### config.mk
export PLATFORM = ihp-sg13g2
export DESIGN_NAME = dmem_arbiter_flat
export DESIGN_NICKNAME = d
export VERILOG_FILES = /design/src/rtl/dmem_arbiter_if.sv /design/src/rtl/dmem_arbiter.sv /design/src/flat_wrapper.sv
export SDC_FILE = /design/constraint.sdc
export NUM_CORES = 1
export LEC_CHECK = 0
export BUFFER_PORTS_ARGS = -buffer_cell sg13g2_buf_2
export CAP_MARGIN = 20
export CORE_ASPECT_RATIO = 1.5
export CORE_MARGIN = 17
export CORE_UTILIZATION = 51
export CTS_CLUSTER_DIAMETER = 150
export DETAILED_ROUTE_END_ITERATION = 16
export PLACE_DENSITY = 0.94
export SYNTH_ARGS = -nofsm -noshare
export SYNTH_HDL_FRONTEND = slang
export SYNTH_SLANG_ARGS = --single-unit
### constraint.sdc
create_clock -name clk -period 1.2 [get_ports clk]
set_input_delay 0.06 -clock clk [delete_from_list [all_inputs] [get_ports clk]]
set_output_delay 0.06 -clock clk [all_outputs]
set_load 0.01 [all_outputs]
### src/rtl/dmem_arbiter_if.sv
// One requester port of the data-memory arbiter: a command from the requester
// and a registered acknowledge, read word and error flag back to it.
interface dmem_arbiter_if #(
    parameter int ADDR_W = 32,
    parameter int DATA_W = 32
);
    logic              req;
    logic              we;
    logic [ADDR_W-1:0] addr;
    logic [DATA_W-1:0] wdata;
    logic              ack;
    logic [DATA_W-1:0] rdata;
    logic              err;

    modport master (output req, we, addr, wdata, input ack, rdata, err);
    modport slave  (input req, we, addr, wdata, output ack, rdata, err);
endinterface

### src/rtl/dmem_arbiter.sv
// Round-robin two-port arbiter/sequencer for the single data memory (IDLE -> ACCESS -> RESPOND).
// Define DMEM_ARB_ALIGN_CHECK_EN to reject word accesses with addr[1:0] != 0 without touching memory.
module dmem_arbiter #(
    parameter int ADDR_W = 32,
    parameter int DATA_W = 32
) (
    input  logic              clk,
    input  logic              reset,
    dmem_arbiter_if.slave     a,
    dmem_arbiter_if.slave     b,
    output logic              mem_read,
    output logic              mem_write,
    output logic [ADDR_W-1:0] mem_addr,
    output logic [DATA_W-1:0] mem_wdata,
    input  logic [DATA_W-1:0] mem_rdata,
    output logic              busy
);
    typedef enum logic [1:0] {IDLE, ACCESS, RESPOND} state_e;
    typedef enum logic {PORT_A, PORT_B} port_e;

    state_e            state, state_d;
    port_e             last_grant, winner;
    logic              grant, misalign_sel;
    logic              a_live, b_live;
    logic              sel_we;
    logic [ADDR_W-1:0] sel_addr;
    logic [DATA_W-1:0] sel_wdata;
    logic              cmd_we, cmd_err;
    logic [ADDR_W-1:0] cmd_addr;
    logic [DATA_W-1:0] cmd_wdata;
    logic              a_ack_q, b_ack_q;
    logic [DATA_W-1:0] a_rdata_q, b_rdata_q;

    // A request still high while any ack is out belongs to the transaction just finished.
    assign a_live = a.req && !(a_ack_q || b_ack_q);
    assign b_live = b.req && !(a_ack_q || b_ack_q);

    always_comb begin
        // NOTE: every signal written here gets a default first, so no path can infer a latch.
        state_d      = state;
        grant        = 1'b0;
        winner       = PORT_A;
        misalign_sel = 1'b0;
        if (b_live && (!a_live || last_grant == PORT_A))
            winner = PORT_B;
        sel_we    = (winner == PORT_B) ? b.we    : a.we;
        sel_addr  = (winner == PORT_B) ? b.addr  : a.addr;
        sel_wdata = (winner == PORT_B) ? b.wdata : a.wdata;
`ifdef DMEM_ARB_ALIGN_CHECK_EN
        misalign_sel = (sel_addr[1:0] != 2'b00);
`endif
        case (state)
            IDLE: begin
                if (a_live || b_live) begin
                    grant   = 1'b1;
                    state_d = misalign_sel ? RESPOND : ACCESS;
                end
            end
            ACCESS:  state_d = RESPOND;
            RESPOND: state_d = IDLE;
            default: state_d = IDLE;
        endcase
    end

    always_ff @(posedge clk) begin
        // NOTE: sequential state uses non-blocking assignments so every register samples pre-edge values.
        if (reset)
            state <= IDLE;
        else
            state <= state_d;
    end

    // Command latch, memory strobes and per-port responses, all registered.
    always_ff @(posedge clk) begin
        if (reset) begin
            last_grant <= PORT_B;
            cmd_we     <= 1'b0;
            cmd_err    <= 1'b0;
            cmd_addr   <= '0;
            cmd_wdata  <= '0;
            mem_read   <= 1'b0;
            mem_write  <= 1'b0;
            a_ack_q    <= 1'b0;
            b_ack_q    <= 1'b0;
            a_rdata_q  <= '0;
            b_rdata_q  <= '0;
        end else begin
            mem_read  <= grant && !misalign_sel && !sel_we;
            mem_write <= grant && !misalign_sel && sel_we;
            a_ack_q   <= (state == RESPOND) && (last_grant == PORT_A);
            b_ack_q   <= (state == RESPOND) && (last_grant == PORT_B);
            if (grant) begin
                last_grant <= winner;
                cmd_we     <= sel_we;
                cmd_err    <= misalign_sel;
                cmd_addr   <= sel_addr;
                cmd_wdata  <= sel_wdata;
            end
            if (state == RESPOND && (cmd_err || !cmd_we)) begin
                if (last_grant == PORT_A)
                    a_rdata_q <= cmd_err ? '0 : mem_rdata;
                else
                    b_rdata_q <= cmd_err ? '0 : mem_rdata;
            end
        end
    end

`ifdef DMEM_ARB_ALIGN_CHECK_EN
    logic a_err_q, b_err_q;

    always_ff @(posedge clk) begin
        if (reset) begin
            a_err_q <= 1'b0;
            b_err_q <= 1'b0;
        end else begin
            a_err_q <= (state == RESPOND) && (last_grant == PORT_A) && cmd_err;
            b_err_q <= (state == RESPOND) && (last_grant == PORT_B) && cmd_err;
        end
    end

    assign a.err = a_err_q;
    assign b.err = b_err_q;
`else
    assign a.err = 1'b0;
    assign b.err = 1'b0;
`endif

    assign a.ack     = a_ack_q;
    assign b.ack     = b_ack_q;
    assign a.rdata   = a_rdata_q;
    assign b.rdata   = b_rdata_q;
    assign mem_addr  = cmd_addr;
    assign mem_wdata = cmd_wdata;
    assign busy      = (state != IDLE);
endmodule

### src/flat_wrapper.sv
// flat-port wrapper written by rule: the top's interface ports become plain ports
module dmem_arbiter_flat 
#(
    parameter int ADDR_W = 32,
    parameter int DATA_W = 32
)
  (clk, reset, mem_read, mem_write, mem_addr, mem_wdata, mem_rdata, busy, a_req, a_we, a_addr, a_wdata, a_ack, a_rdata, a_err, b_req, b_we, b_addr, b_wdata, b_ack, b_rdata, b_err);
  dmem_arbiter_if #(.ADDR_W(ADDR_W), .DATA_W(DATA_W)) a_i ();
  dmem_arbiter_if #(.ADDR_W(ADDR_W), .DATA_W(DATA_W)) b_i ();
  input  logic clk;
  input  logic reset;
  output logic mem_read;
  output logic mem_write;
  output logic [ADDR_W-1:0] mem_addr;
  output logic [DATA_W-1:0] mem_wdata;
  input  logic [DATA_W-1:0] mem_rdata;
  output logic busy;
  input wire logic [$bits(a_i.req)-1:0] a_req;
  input wire logic [$bits(a_i.we)-1:0] a_we;
  input wire logic [$bits(a_i.addr)-1:0] a_addr;
  input wire logic [$bits(a_i.wdata)-1:0] a_wdata;
  output wire logic [$bits(a_i.ack)-1:0] a_ack;
  output wire logic [$bits(a_i.rdata)-1:0] a_rdata;
  output wire logic [$bits(a_i.err)-1:0] a_err;
  input wire logic [$bits(b_i.req)-1:0] b_req;
  input wire logic [$bits(b_i.we)-1:0] b_we;
  input wire logic [$bits(b_i.addr)-1:0] b_addr;
  input wire logic [$bits(b_i.wdata)-1:0] b_wdata;
  output wire logic [$bits(b_i.ack)-1:0] b_ack;
  output wire logic [$bits(b_i.rdata)-1:0] b_rdata;
  output wire logic [$bits(b_i.err)-1:0] b_err;
  assign a_i.req = a_req;
  assign a_i.we = a_we;
  assign a_i.addr = a_addr;
  assign a_i.wdata = a_wdata;
  assign a_ack = a_i.ack;
  assign a_rdata = a_i.rdata;
  assign a_err = a_i.err;
  assign b_i.req = b_req;
  assign b_i.we = b_we;
  assign b_i.addr = b_addr;
  assign b_i.wdata = b_wdata;
  assign b_ack = b_i.ack;
  assign b_rdata = b_i.rdata;
  assign b_err = b_i.err;
  dmem_arbiter #(.ADDR_W(ADDR_W), .DATA_W(DATA_W)) u_core (.clk(clk), .reset(reset), .a(a_i), .b(b_i), .mem_read(mem_read), .mem_write(mem_write), .mem_addr(mem_addr), .mem_wdata(mem_wdata), .mem_rdata(mem_rdata), .busy(busy));
endmodule
# ---- After elaboration in Yosys (flattened, before gate mapping)
# Cells that the tools add are included.
dict set report word_totals {
  inputBits 166
  out_inout_bits 135
  word_cells 42
  register_bits 136
}
dict set report op_classes {
  muxes 8
  reduce_logical 19
  bitwise_logic 1
  n_eq_ne 3
}
# operator n
set op_table {}
lappend op_table {{2-to-1 mux 32 bit} 2}
lappend op_table {{logical AND 1 bit} 8}
lappend op_table {{logical NOT 1 bit} 4}
lappend op_table {{2-to-1 mux 1 bit} 4}
lappend op_table {{one-hot mux 2 bit (2 select lines)} 1}
lappend op_table {{AND reduction 2 bit} 2}
lappend op_table {{logical OR 1 bit} 3}
lappend op_table {{equality test 2 x 1 -> 1 bit (second input constant)} 1}
lappend op_table {{equality test 2 bit (second input constant)} 1}
lappend op_table {{logical NOT 2 bit} 1}
lappend op_table {{2-to-1 mux 2 bit} 1}
lappend op_table {{!= test 2 x 1 -> 1 bit (second input constant)} 1}
lappend op_table {{nonzero test 2 bit} 1}
lappend op_table {{inverter 1 bit} 1}

# ---- Longest topological paths before layout
# Gate-level depths: netlist of the first run.
dict set report logic_depth {
  word_depth 10
  ltp_mapped 8
  ltp_nobuf 4
}

# ---- Worst setup path before layout of the first run
# OpenSTA, ideal clock, no wires.
dict set report synth_path {
  path_kind {register to register}
  start {register u_core.state[1]}
  end {register u_core.cmd_wdata[10], in the netlist u_core.mem_wdata[10]}
  setup_slack_ps 223
  t_arrival_ps 855
  period_less_slack_ps 977
  setup_time_ps 122
  t_required_ps 1078
  n_path_buf 3
  stages_incl_launch_ff 8
  path_cell_list {dfrbpq_1 > or4_1 > or2_1 > buf_4 > buf_16 > buf_8 > nand3_1 > o21ai_1}
}
dict set report synth_between {
  elab_chain_len 2
}
# item line_no
set synth_lines {}
lappend synth_lines {{from (decl)} dmem_arbiter.sv:21} ;# state_e state, state_d;
lappend synth_lines {{from (signal assigned)} dmem_arbiter.sv:70} ;# state <= state_d;
lappend synth_lines {{logical NOT 2 bit} dmem_arbiter.sv:52} ;# case (state)
lappend synth_lines {{2-to-1 mux 1 bit} dmem_arbiter.sv:52}
lappend synth_lines {{to (signal assigned)} dmem_arbiter.sv:97} ;# cmd_wdata <= sel_wdata;
lappend synth_lines {{to (decl)} dmem_arbiter.sv:30} ;# logic [DATA_W-1:0] cmd_wdata;
# Every way passes these cells.
# A chain may end at the register's enable or synchronous reset.

# ---- Worst setup path in the final report of the first run
dict set report layout_path {
  start {register u_core.b_ack_q, in the netlist u_core.b.ack}
  end {register u_core.cmd_wdata[29], in the netlist u_core.mem_wdata[29]}
}
dict set report layout_between {
  elab_chain_len 8
  word_cells_on_any_way 12
  cone_classes {mux: 4; reduce/logical: 8}
}
# item line_no
set layout_lines {}
lappend layout_lines {{from (decl)} dmem_arbiter.sv:31} ;# logic a_ack_q, b_ack_q;
lappend layout_lines {{from (signal assigned)} dmem_arbiter.sv:91} ;# b_ack_q <= (state == RESPOND) && (last_grant == PORT_B);
lappend layout_lines {{logical OR 1 bit (*)} {dmem_arbiter.sv:35, dmem_arbiter.sv:36}}
lappend layout_lines {{logical NOT 1 bit (*)} {dmem_arbiter.sv:35, dmem_arbiter.sv:36}}
lappend layout_lines {{logical AND 1 bit} dmem_arbiter.sv:35} ;# assign a_live = a.req && !(a_ack_q || b_ack_q);
lappend layout_lines {{logical NOT 1 bit} dmem_arbiter.sv:44} ;# if (b_live && (!a_live || last_grant == PORT_A))
lappend layout_lines {{logical OR 1 bit} dmem_arbiter.sv:44}
lappend layout_lines {{logical AND 1 bit} dmem_arbiter.sv:44}
lappend layout_lines {{2-to-1 mux 1 bit} dmem_arbiter.sv:44}
lappend layout_lines {{2-to-1 mux 32 bit} dmem_arbiter.sv:48} ;# sel_wdata = (winner == PORT_B) ? b.wdata : a.wdata;
# Mark *: on every way between the ends. The rest lies on a longest branch, timed or not.

==> impl_metrics.ini, run 1 <==
[status]
status = complete, but fails checks
violations = fanout limit, setup timing

[placement]
place_hpwl_mm = 27.7
port_buffers = 298
place.gp.congestion = 0.632
place_area_um2 = 16500
place_ws_ns = 0.0407
place_inst = 1302

[timing]
rsz0062_at_grt = true
min_period_ns = 1.21
drv_fanout = 1
fin_skew_ns = 0.00738
slew_violations = 0
worstMarginPinSlew_ns = 0.217
setup_viol = 2
final.setup.worst_slack_ns = -0.00690
clock.fmax_mhz = 829
whs_ns = 0.0233
fin_crit_sh_pct = 101
hold_violations = 0
relSlewSlack_pct = 91.4

[power_and_ir_drop]
power.leakage_uw = 0.481
power.density_nw_per_um2 = 711
ir_drop_v = 0.0139

[critical_path]
worst_path_max_delay_cell = or4_1
cp_num_buf_inv = 2
critPathLaunchType = flop
cp.required_ns = 1.42
cp.depth = 6
cp.arrival_ns = 1.42
cp_max_fo = 8
cp-end-kind = flop
crit_chain = or4_1, nor2_2, buf_8, buf_4, nand2_1, o21ai_1
path_class = reg2reg
max_stage_delay_ns = 0.23
crit_family = simple AND/OR/NAND/NOR gates
reg2regPathDepth = 6

[routing]
firstDrtPassIters = 4
ant_nets = 0
drt_iter0_drc = 995
drt_wl_total_mm = 51.0
viasPerCell = 6.37
wl_per_cell_um = 34.1
via_count = 9521
drcViolationCount = 0

[global_routing]
track_usage_pct = 17.5
grt_max_degree = 17
grt_pass1_vias = 9042
grt_overflow = 0
grt_pass1_wl_mm = 71.1
antenna_found_initial = 0

[cts]
cts.sinks = 136
clockRootBuffer = buf_8
h-tree-depth = 5
cts_buffers = 49
clkTransAtPathRegs_ns = 0.03
insertion_delay_ns = 0.37
tritoncts = built
cts_buffer_depth = 3

[final_layout]
multi_input_area_um2 = 5090
final_cell_mix = buf_2, nand2_1, tiehi
design_area_um2 = 20300
final_common_cell = buf_2
fin_util_pct = 83.5
regArea_um2 = 6670
area_growth_pct = 59.6
filler_cell_count = 726
fin_cells = 1495
finalNetCount = 1655
drive_above_1_share_pct = 27.8
num_antenna_cells = 0

[yosys]
synth_top_area_share_pct = 52.4
synth.avg_cell_area_um2 = 15.5
yosys.area.top_type = dfrbpq_1
yosys_warnings = 1
syn-cell-area_um2 = 12700
syn-instance-count = 821
yosysSeqAreaShare_pct = 52.4
synthTopCellsByArea = dfrbpq_1, nand2_1, a21oi_1
yosys_register_bits = 136
synthDistinctLibCells = 28

[floorplan]
die_h_um = 227
tap_cells = 0
io_pins = 301
coreArea_um2 = 24300
die_area_um2 = 37100
fp.dieW_um = 163
rows = 50
start_util_pct = 52.3

[hold_path]
min_path_cells = 5
holdCritPathClass = in2reg

[job]
cap_violations = 0
## sequential cells by signal, indices dropped and copies added, names as in the netlist
signal             count
u_core.state           2
u_core.mem_addr       32
u_core.mem_read        1
u_core.mem_wdata      32
u_core.a.ack           1
u_core.b.rdata        32
u_core.last_grant      1
u_core.cmd_we          1
u_core.mem_write       1
u_core.a.rdata        32
u_core.b.ack           1
## repair_timing
action | CTS | global route
hold buffers | 122 | 0
endpoints found under the setup margin | 0 | 88
endpoints found under the hold margin | 132 | 0
setup buffers | 0 | 14
gates resized for setup | 0 | 42
## tightest hold or removal path, stage by stage
cell and delay (ns):
buf_2 0.06, nor2b_1 0.05, a21oi_1 0.07, nand2_1 0.05
o21ai_1 0.05
## synth_stat cells
cell type and number:
nand2b_2 1, or4_1 1, buf_1 28, a221oi_1 1, and2_1 1, nand2_2 1, nand2b_1 1, o21ai_1 65
nand3_1 66, and3_1 1, nand2_1 192, dfrbpq_1 136, buf_4 8, nor2b_1 65, or2_1 2, nor2_1 67
inv_1 4, tielo 1, buf_2 22, nor2b_2 1, mux2_1 1, nor3_1 3, tiehi 1, nor3_2 2
buf_16 1, buf_8 17, nor2_2 2, a21oi_1 130
## metal layers
metal,routed length [µm],track usage [%],vias to the layer above
Metal1,-,-,4026
Metal2,22800,44.1,4491
Metal3,20300,24.3,969
Metal4,7720,3.96,35
Metal5,152,0,-
## area by class of cell
class / count / share of cell area (%)
clock buffer: 49 / 7.41
clock inverter: 8 / 0.215
inverter: 4 / 0.107
multi-input combinational: 603 / 25.1
sequential: 136 / 32.8
tie: 138 / 4.93
timing repair buffer: 557 / 29.4
## cell families (layout without fill, tap and decap cells)
kind of cell	after synthesis	in the layout	synth area share, %
flops	136	136	52.4
mux	1	1	0.143
buf+inv	80	618	7.76
simple gates	406	406	25.6
other cells	2	138	0.114
compound gates	196	196	14.0
## final timing paths
check	end	slack, ns	start
max reg2reg	u_core.mem_wdata[29]$_SDFFE_PP0P_	-0.007	u_core.b.ack$_SDFF_PP0_
max	u_core.mem_wdata[29]$_SDFFE_PP0P_	-0.007	u_core.b.ack$_SDFF_PP0_
min	u_core.mem_addr[2]$_SDFFE_PP0P_	0.02	b_addr[2]
min reg2reg	u_core.mem_wdata[24]$_SDFFE_PP0P_	0.29	u_core.mem_wdata[24]$_SDFFE_PP0P_
## power by group
group	switching [µW]	internal, µW	total [µW]
registers	143	6540	6690
logic	1070	889	1960
clock network	1820	3970	5790
total	3030	11400	14400
## through the flow
step	power [µW]	TNS, ns
global placement	8060	0
global route	14800	-0.704
detailed placement	8100	0
CTS	14000	0
finish	14400	-0.0128
floorplan	7510	0
No activity file was read; power rests on OpenSTA's default activity.
==> run 2: changes to the inputs <==
- clock period: 1.2 -> 1.38 ns (I/O delays scaled with it)
==> run 2 against run 1 <==
The run ends with fanout limit unresolved. Fmax shrank 9.6%. Design area shrank 2.5%. Register-to-register slack gained 0.05 ns. Global-route usage shrank 0.67 points. Sequential power shrank 13%.
==> impl_metrics.ini, run 2 (synthesized netlist as in run 1, its figures left out) <==
[timing]
min_period_ns = 1.33
clock.fmax_mhz = 749
setup_viol = 0
fin_tns_setup_ns = 0
drv_fanout = 1
fin_crit_sh_pct = 96.7
rsz0062_at_grt = false
worstMarginPinSlew_ns = 0.459
slew_violations = 0
fin_skew_ns = 0.0100
hold_violations = 0
whs_ns = 0.0216
relSlewSlack_pct = 81.7

[global_routing]
track_usage_pct = 16.8
grt_pass1_wl_mm = 69.0
antenna_found_initial = 0
grt_pass1_vias = 8864
grt_max_degree = 17
grt_overflow = 0

[hold_path]
min_from = b_wdata[23]
min_path_cells = 5
holdCritPathClass = in2reg
hold_end = u_core.mem_wdata[23]$_SDFFE_PP0P_

[floorplan]
die_area_um2 = 37100
fp.dieW_um = 163
rows = 50
die_h_um = 227
io_pins = 301
tap_cells = 0
start_util_pct = 52.3
coreArea_um2 = 24300

[critical_path]
cp.required_ns = 1.62
r2r-end = u_core.b.rdata[25]$_SDFFE_PP0P_
reg2regPathDepth = 5
rrSetupSlack_ns = 0.05
rr_startpoint = u_core.state[1]$_SDFFE_PP0P_
cp_max_fo = 8
cp-end-kind = flop
critPathLaunchType = flop
cp.arrival_ns = 1.57
path_class = reg2reg

[routing]
via_count = 8954
viasPerCell = 6.11
drt-metal2-wl_mm = 21.6
wl_per_cell_um = 31.8
drcViolationCount = 0
firstDrtPassIters = 5
ant_nets = 0
dr_wl_metal3_mm = 19.4
drt_iter0_drc = 866
drt_wl_total_mm = 46.7
metal4_length_mm = 5.57

[cts]
h-tree-depth = 5
cts_buffers = 49
cts_setup_buffers = 0
clockRootBuffer = buf_8
tritoncts = built
cts_buffer_depth = 3
clkTransAtPathRegs_ns = 0.03
insertion_delay_ns = 0.36
cts.sinks = 136

[status]
violations = fanout limit
status = complete, but fails checks

[job]
cap_violations = 0

[placement]
port_buffers = 298
place.gp.congestion = 0.643
place_hpwl_mm = 28.1

[final_layout]
finalNetCount = 1626
drive_above_1_share_pct = 25.7
num_antenna_cells = 0
area_growth_pct = 55.6
final_cell_mix = buf_2, nand2_1, dfrbpq_1, tiehi, a21oi_1
final_common_cell = buf_2

[power_and_ir_drop]
power.leakage_uw = 0.494
power.density_nw_per_um2 = 626
ir_drop_v = 0.00900
p_total_uw = 12400
run 2: changes by cell type in the layout (fill, tap and decap cells not counted), moves of 2 or more:
cell	before	now
buf_4	11	7
dfrbpq_1	134	136
dlygate4sd3_1	122	112
buf_1	87	96
nand2_1	186	192
dfrbpq_2	2	0
buf_8	42	35
nand2_2	7	1
buf_2	328	311
run 2: critical path: stages, from the launching register on:
cell and delay, ns:
dfrbpq_1 0.22, nor2b_1 0.16, nand3_1 0.41, buf_2 0.25, nand2_1 0.08, a21oi_1 0.08
run 2: repair_timing:
item | 4_1_cts | 5_1_grt
hold buffers | 112 | 0
endpoints found under the hold margin | 131 | 0
resized for setup | 0 | 2
endpoints found under the setup margin | 0 | 4
run 2: power breakdown:
part | internal (µW) | total (µW) | switching (µW)
combinational | 690 | 1550 | 858
clock | 3450 | 5020 | 1570
sequential | 5690 | 5810 | 121
run 2: how the worst max path moves through the flow:
stage	from	to	slack [ns]
2_1_floorplan	u_core.state[1]$_SDFFE_PP0P_	u_core.mem_wdata[10]$_SDFFE_PP0P_	0.40
3_3_place_gp	u_core.state[1]$_SDFFE_PP0P_	u_core.b.rdata[26]$_SDFFE_PP0P_	0.17
3_5_place_dp	u_core.state[1]$_SDFFE_PP0P_	u_core.b.rdata[27]$_SDFFE_PP0P_	0.11
4_1_cts	u_core.state[1]$_SDFFE_PP0P_	u_core.b.rdata[27]$_SDFFE_PP0P_	0.12
5_1_grt	u_core.state[1]$_SDFFE_PP0P_	u_core.b.rdata[4]$_SDFFE_PP0P_	0.003
6_report	u_core.state[1]$_SDFFE_PP0P_	u_core.b.rdata[25]$_SDFFE_PP0P_	0.05
run 2: layer usage:
layer / track usage, % / vias up / share of wire [%]
Metal2: 42.0 / 4225 / 46
Metal4: 3.45 / 10 / 12
Metal1: - / 3973 / -
Metal5: 0.0581 / - / 0.26
Metal3: 23.9 / 746 / 41
run 2: stage by stage:
stage | utilization, % | instances | worst slack (ns) | cell area [µm²]
floorplan | - | 957 | 0.403 | 13700
global placement | 67.5 | 1297 | 0.166 | 16400
detailed placement | 67.5 | 1297 | 0.112 | 16400
CTS | 81.4 | 1466 | 0.116 | 19800
global route | 81.4 | 1466 | 0.00281 | 19800
finish | 81.4 | 1466 | 0.0450 | 19800
run 2: final cells by class:
type | instances | area, µm²
Sequential cell | 136 | 6660
Timing Repair Buffer | 528 | 5500
Multi-Input combinational cell | 603 | 5050
Fill cell | 782 | 4530
Clock buffer | 49 | 1500
Tie cell | 138 | 1000
Clock inverter | 8 | 43.5
Inverter | 4 | 21.8
==> run 3: changes to the inputs <==
- GPL_ROUTABILITY_DRIVEN: not set -> 0
- GPL_TIMING_DRIVEN: not set -> 0
==> run 3 against run 2 <==
The flow finishes with violations (fanout limit, setup timing). Register-to-register slack worse by 0.08 ns. Worst hold slack worse by 0.0035 ns. Routed wire length up 12%. Clock power about the same. Fmax down 5.4%. Design area increased by 3.5%. Die area unchanged. Setup slack worse by 0.076 ns. Final cell count increased by 2.0%. Combinational power grew 17%. Utilization increased by 2.8 points.
==> impl_metrics.ini, run 3 (synthesized netlist as in run 1, its figures left out) <==
[placement]
port_buffers = 297
place_hpwl_mm = 30.2

[timing]
fin_tns_setup_ns = -0.0333
slew_violations = 0
min_period_ns = 1.41
worstMarginPinSlew_ns = 0.250
setup_viol = 2
relSlewSlack_pct = 90.0
clock.fmax_mhz = 709
drv_fanout = 1
final.setup.worst_slack_ns = -0.0311
fin_crit_sh_pct = 102
whs_ns = 0.0181
fin_skew_ns = 0.00958
hold_violations = 0

[global_routing]
track_usage_pct = 17.7
grt_overflow = 0
grt_max_degree = 17
antenna_found_initial = 0
grt_pass1_wl_mm = 71.8
grt_pass1_vias = 8914

[power_and_ir_drop]
ir_drop_v = 0.00828
p_seq_share_pct = 45.9
switchingPower_uw = 2660
clock_power_share_pct = 39.7
power.density_nw_per_um2 = 618
comb_power_share_pct = 14.4
power.share.switching_pct = 21.0
p_total_uw = 12600
power.leakage_uw = 0.466
p_int_uw = 9990

[floorplan]
tap_cells = 0
coreArea_um2 = 24300
die_h_um = 227
io_pins = 301
rows = 50
start_util_pct = 52.3
fp.dieW_um = 163
die_area_um2 = 37100

[critical_path]
cp_max_fo = 8
r2r-end = u_core.mem_addr[29]$_SDFFE_PP0P_
cp.arrival_ns = 1.63
rr_startpoint = u_core.last_grant$_SDFFE_PP1P_
path_class = reg2reg
cp.required_ns = 1.60
rrSetupSlack_ns = -0.03
reg2regPathDepth = 9
cp-end-kind = flop
critPathLaunchType = flop

[final_layout]
area_growth_pct = 61.0
num_antenna_cells = 0
filler_cell_count = 750
final_common_cell = buf_2
final_cell_mix = buf_2, nand2_1, tiehi
finalNetCount = 1656
drive_above_1_share_pct = 28.5

[hold_path]
holdCritPathClass = in2reg
min_from = b_wdata[30]
min_path_cells = 5
hold_end = u_core.mem_wdata[30]$_SDFFE_PP0P_

[routing]
metal4_length_mm = 7.98
drt_iter0_drc = 1041
firstDrtPassIters = 5
drt-metal2-wl_mm = 23.9
viasPerCell = 6.36
drcViolationCount = 0
dr_wl_metal3_mm = 20.0
ant_nets = 0
via_count = 9522
wl_per_cell_um = 34.8
drt_wl_total_mm = 52.1

[job]
cap_violations = 0

[status]
status = complete, but fails checks
violations = fanout limit, setup timing

[cts]
clkTransAtPathRegs_ns = 0.03
cts_buffer_depth = 3
tritoncts = built
cts.sinks = 136
clockRootBuffer = buf_8
cts_buffers = 49
insertion_delay_ns = 0.37
h-tree-depth = 5
-- run 3: metal layers --
| layer | share of wire (%) | vias to the layer above | track usage (%) |
|---|---|---|---|
| Metal5 | 0.51 | - | 0 |
| Metal4 | 15 | 38 | 3.62 |
| Metal3 | 38 | 986 | 24.0 |
| Metal2 | 46 | 4466 | 45.8 |
| Metal1 | - | 4032 | - |
-- run 3: worst max path at each step --
stage | start | endpoint | slack (ns) | cells past startpoint
final | u_core.last_grant$_SDFFE_PP1P_ | u_core.mem_addr[29]$_SDFFE_PP0P_ | -0.03 | 9
after global placement | u_core.state[1]$_SDFFE_PP0P_ | u_core.mem_wdata[9]$_SDFFE_PP0P_ | 0.30 | 7
after global routing | u_core.last_grant$_SDFFE_PP1P_ | u_core.mem_wdata[3]$_SDFFE_PP0P_ | -0.04 | 10
after CTS | u_core.b.ack$_SDFF_PP0_ | u_core.mem_wdata[21]$_SDFFE_PP0P_ | 0.008 | 9
after floorplan | u_core.state[1]$_SDFFE_PP0P_ | u_core.mem_wdata[10]$_SDFFE_PP0P_ | 0.40 | 7
after detailed placement | u_core.state[1]$_SDFFE_PP0P_ | u_core.mem_wdata[21]$_SDFFE_PP0P_ | -0.20 | 8
-- run 3: per-stage QoR --
step           cells  instance area [µm²]  util [%]  worst slack (ns)
5_1_grt         1496                20500      84.2           -0.0399
2_1_floorplan    957                13700         -             0.403
6_report        1496                20500      84.2           -0.0311
3_5_place_dp    1321                16900      69.4            -0.205
3_3_place_gp    1254                16400      67.4             0.300
4_1_cts         1491                20300      83.5           0.00800
-- run 3: power groups by stage --
stage,logic (µW),registers [µW],clock network [µW]
2_1_floorplan,674,5860,0
3_3_place_gp,1250,5810,0
3_5_place_dp,1360,5820,0
4_1_cts,1580,5780,4950
5_1_grt,1900,5820,5210
6_report,1820,5810,5020
-- run 3: critical path, stage by stage (launching register included) --
cell	delay, ns
dfrbpq_1	0.18
buf_8	0.08
nand2_2	0.06
buf_2	0.10
buf_2	0.14
buf_2	0.12
buf_1	0.17
a21oi_1	0.17
nand2_1	0.11
o21ai_1	0.13
-- run 3: cell type report --
cell class	instances	area (µm²)	area share [%]
sequential	136	6670	32.6
timing repair buffer	482	5190	25.4
multi-input combinational	603	5070	24.8
clock buffer	49	1500	7.35
tie	138	1000	4.89
buffer	76	974	4.76
clock inverter	8	43.5	0.213
inverter	4	21.8	0.106
-- run 3: timing repair --
action	CTS	global route
resized for setup	11	25
setup endpoints to repair	42	77
setup buffers	0	4
endpoints found under the hold margin	131	0
hold buffers	113	0
pin swaps	1	10
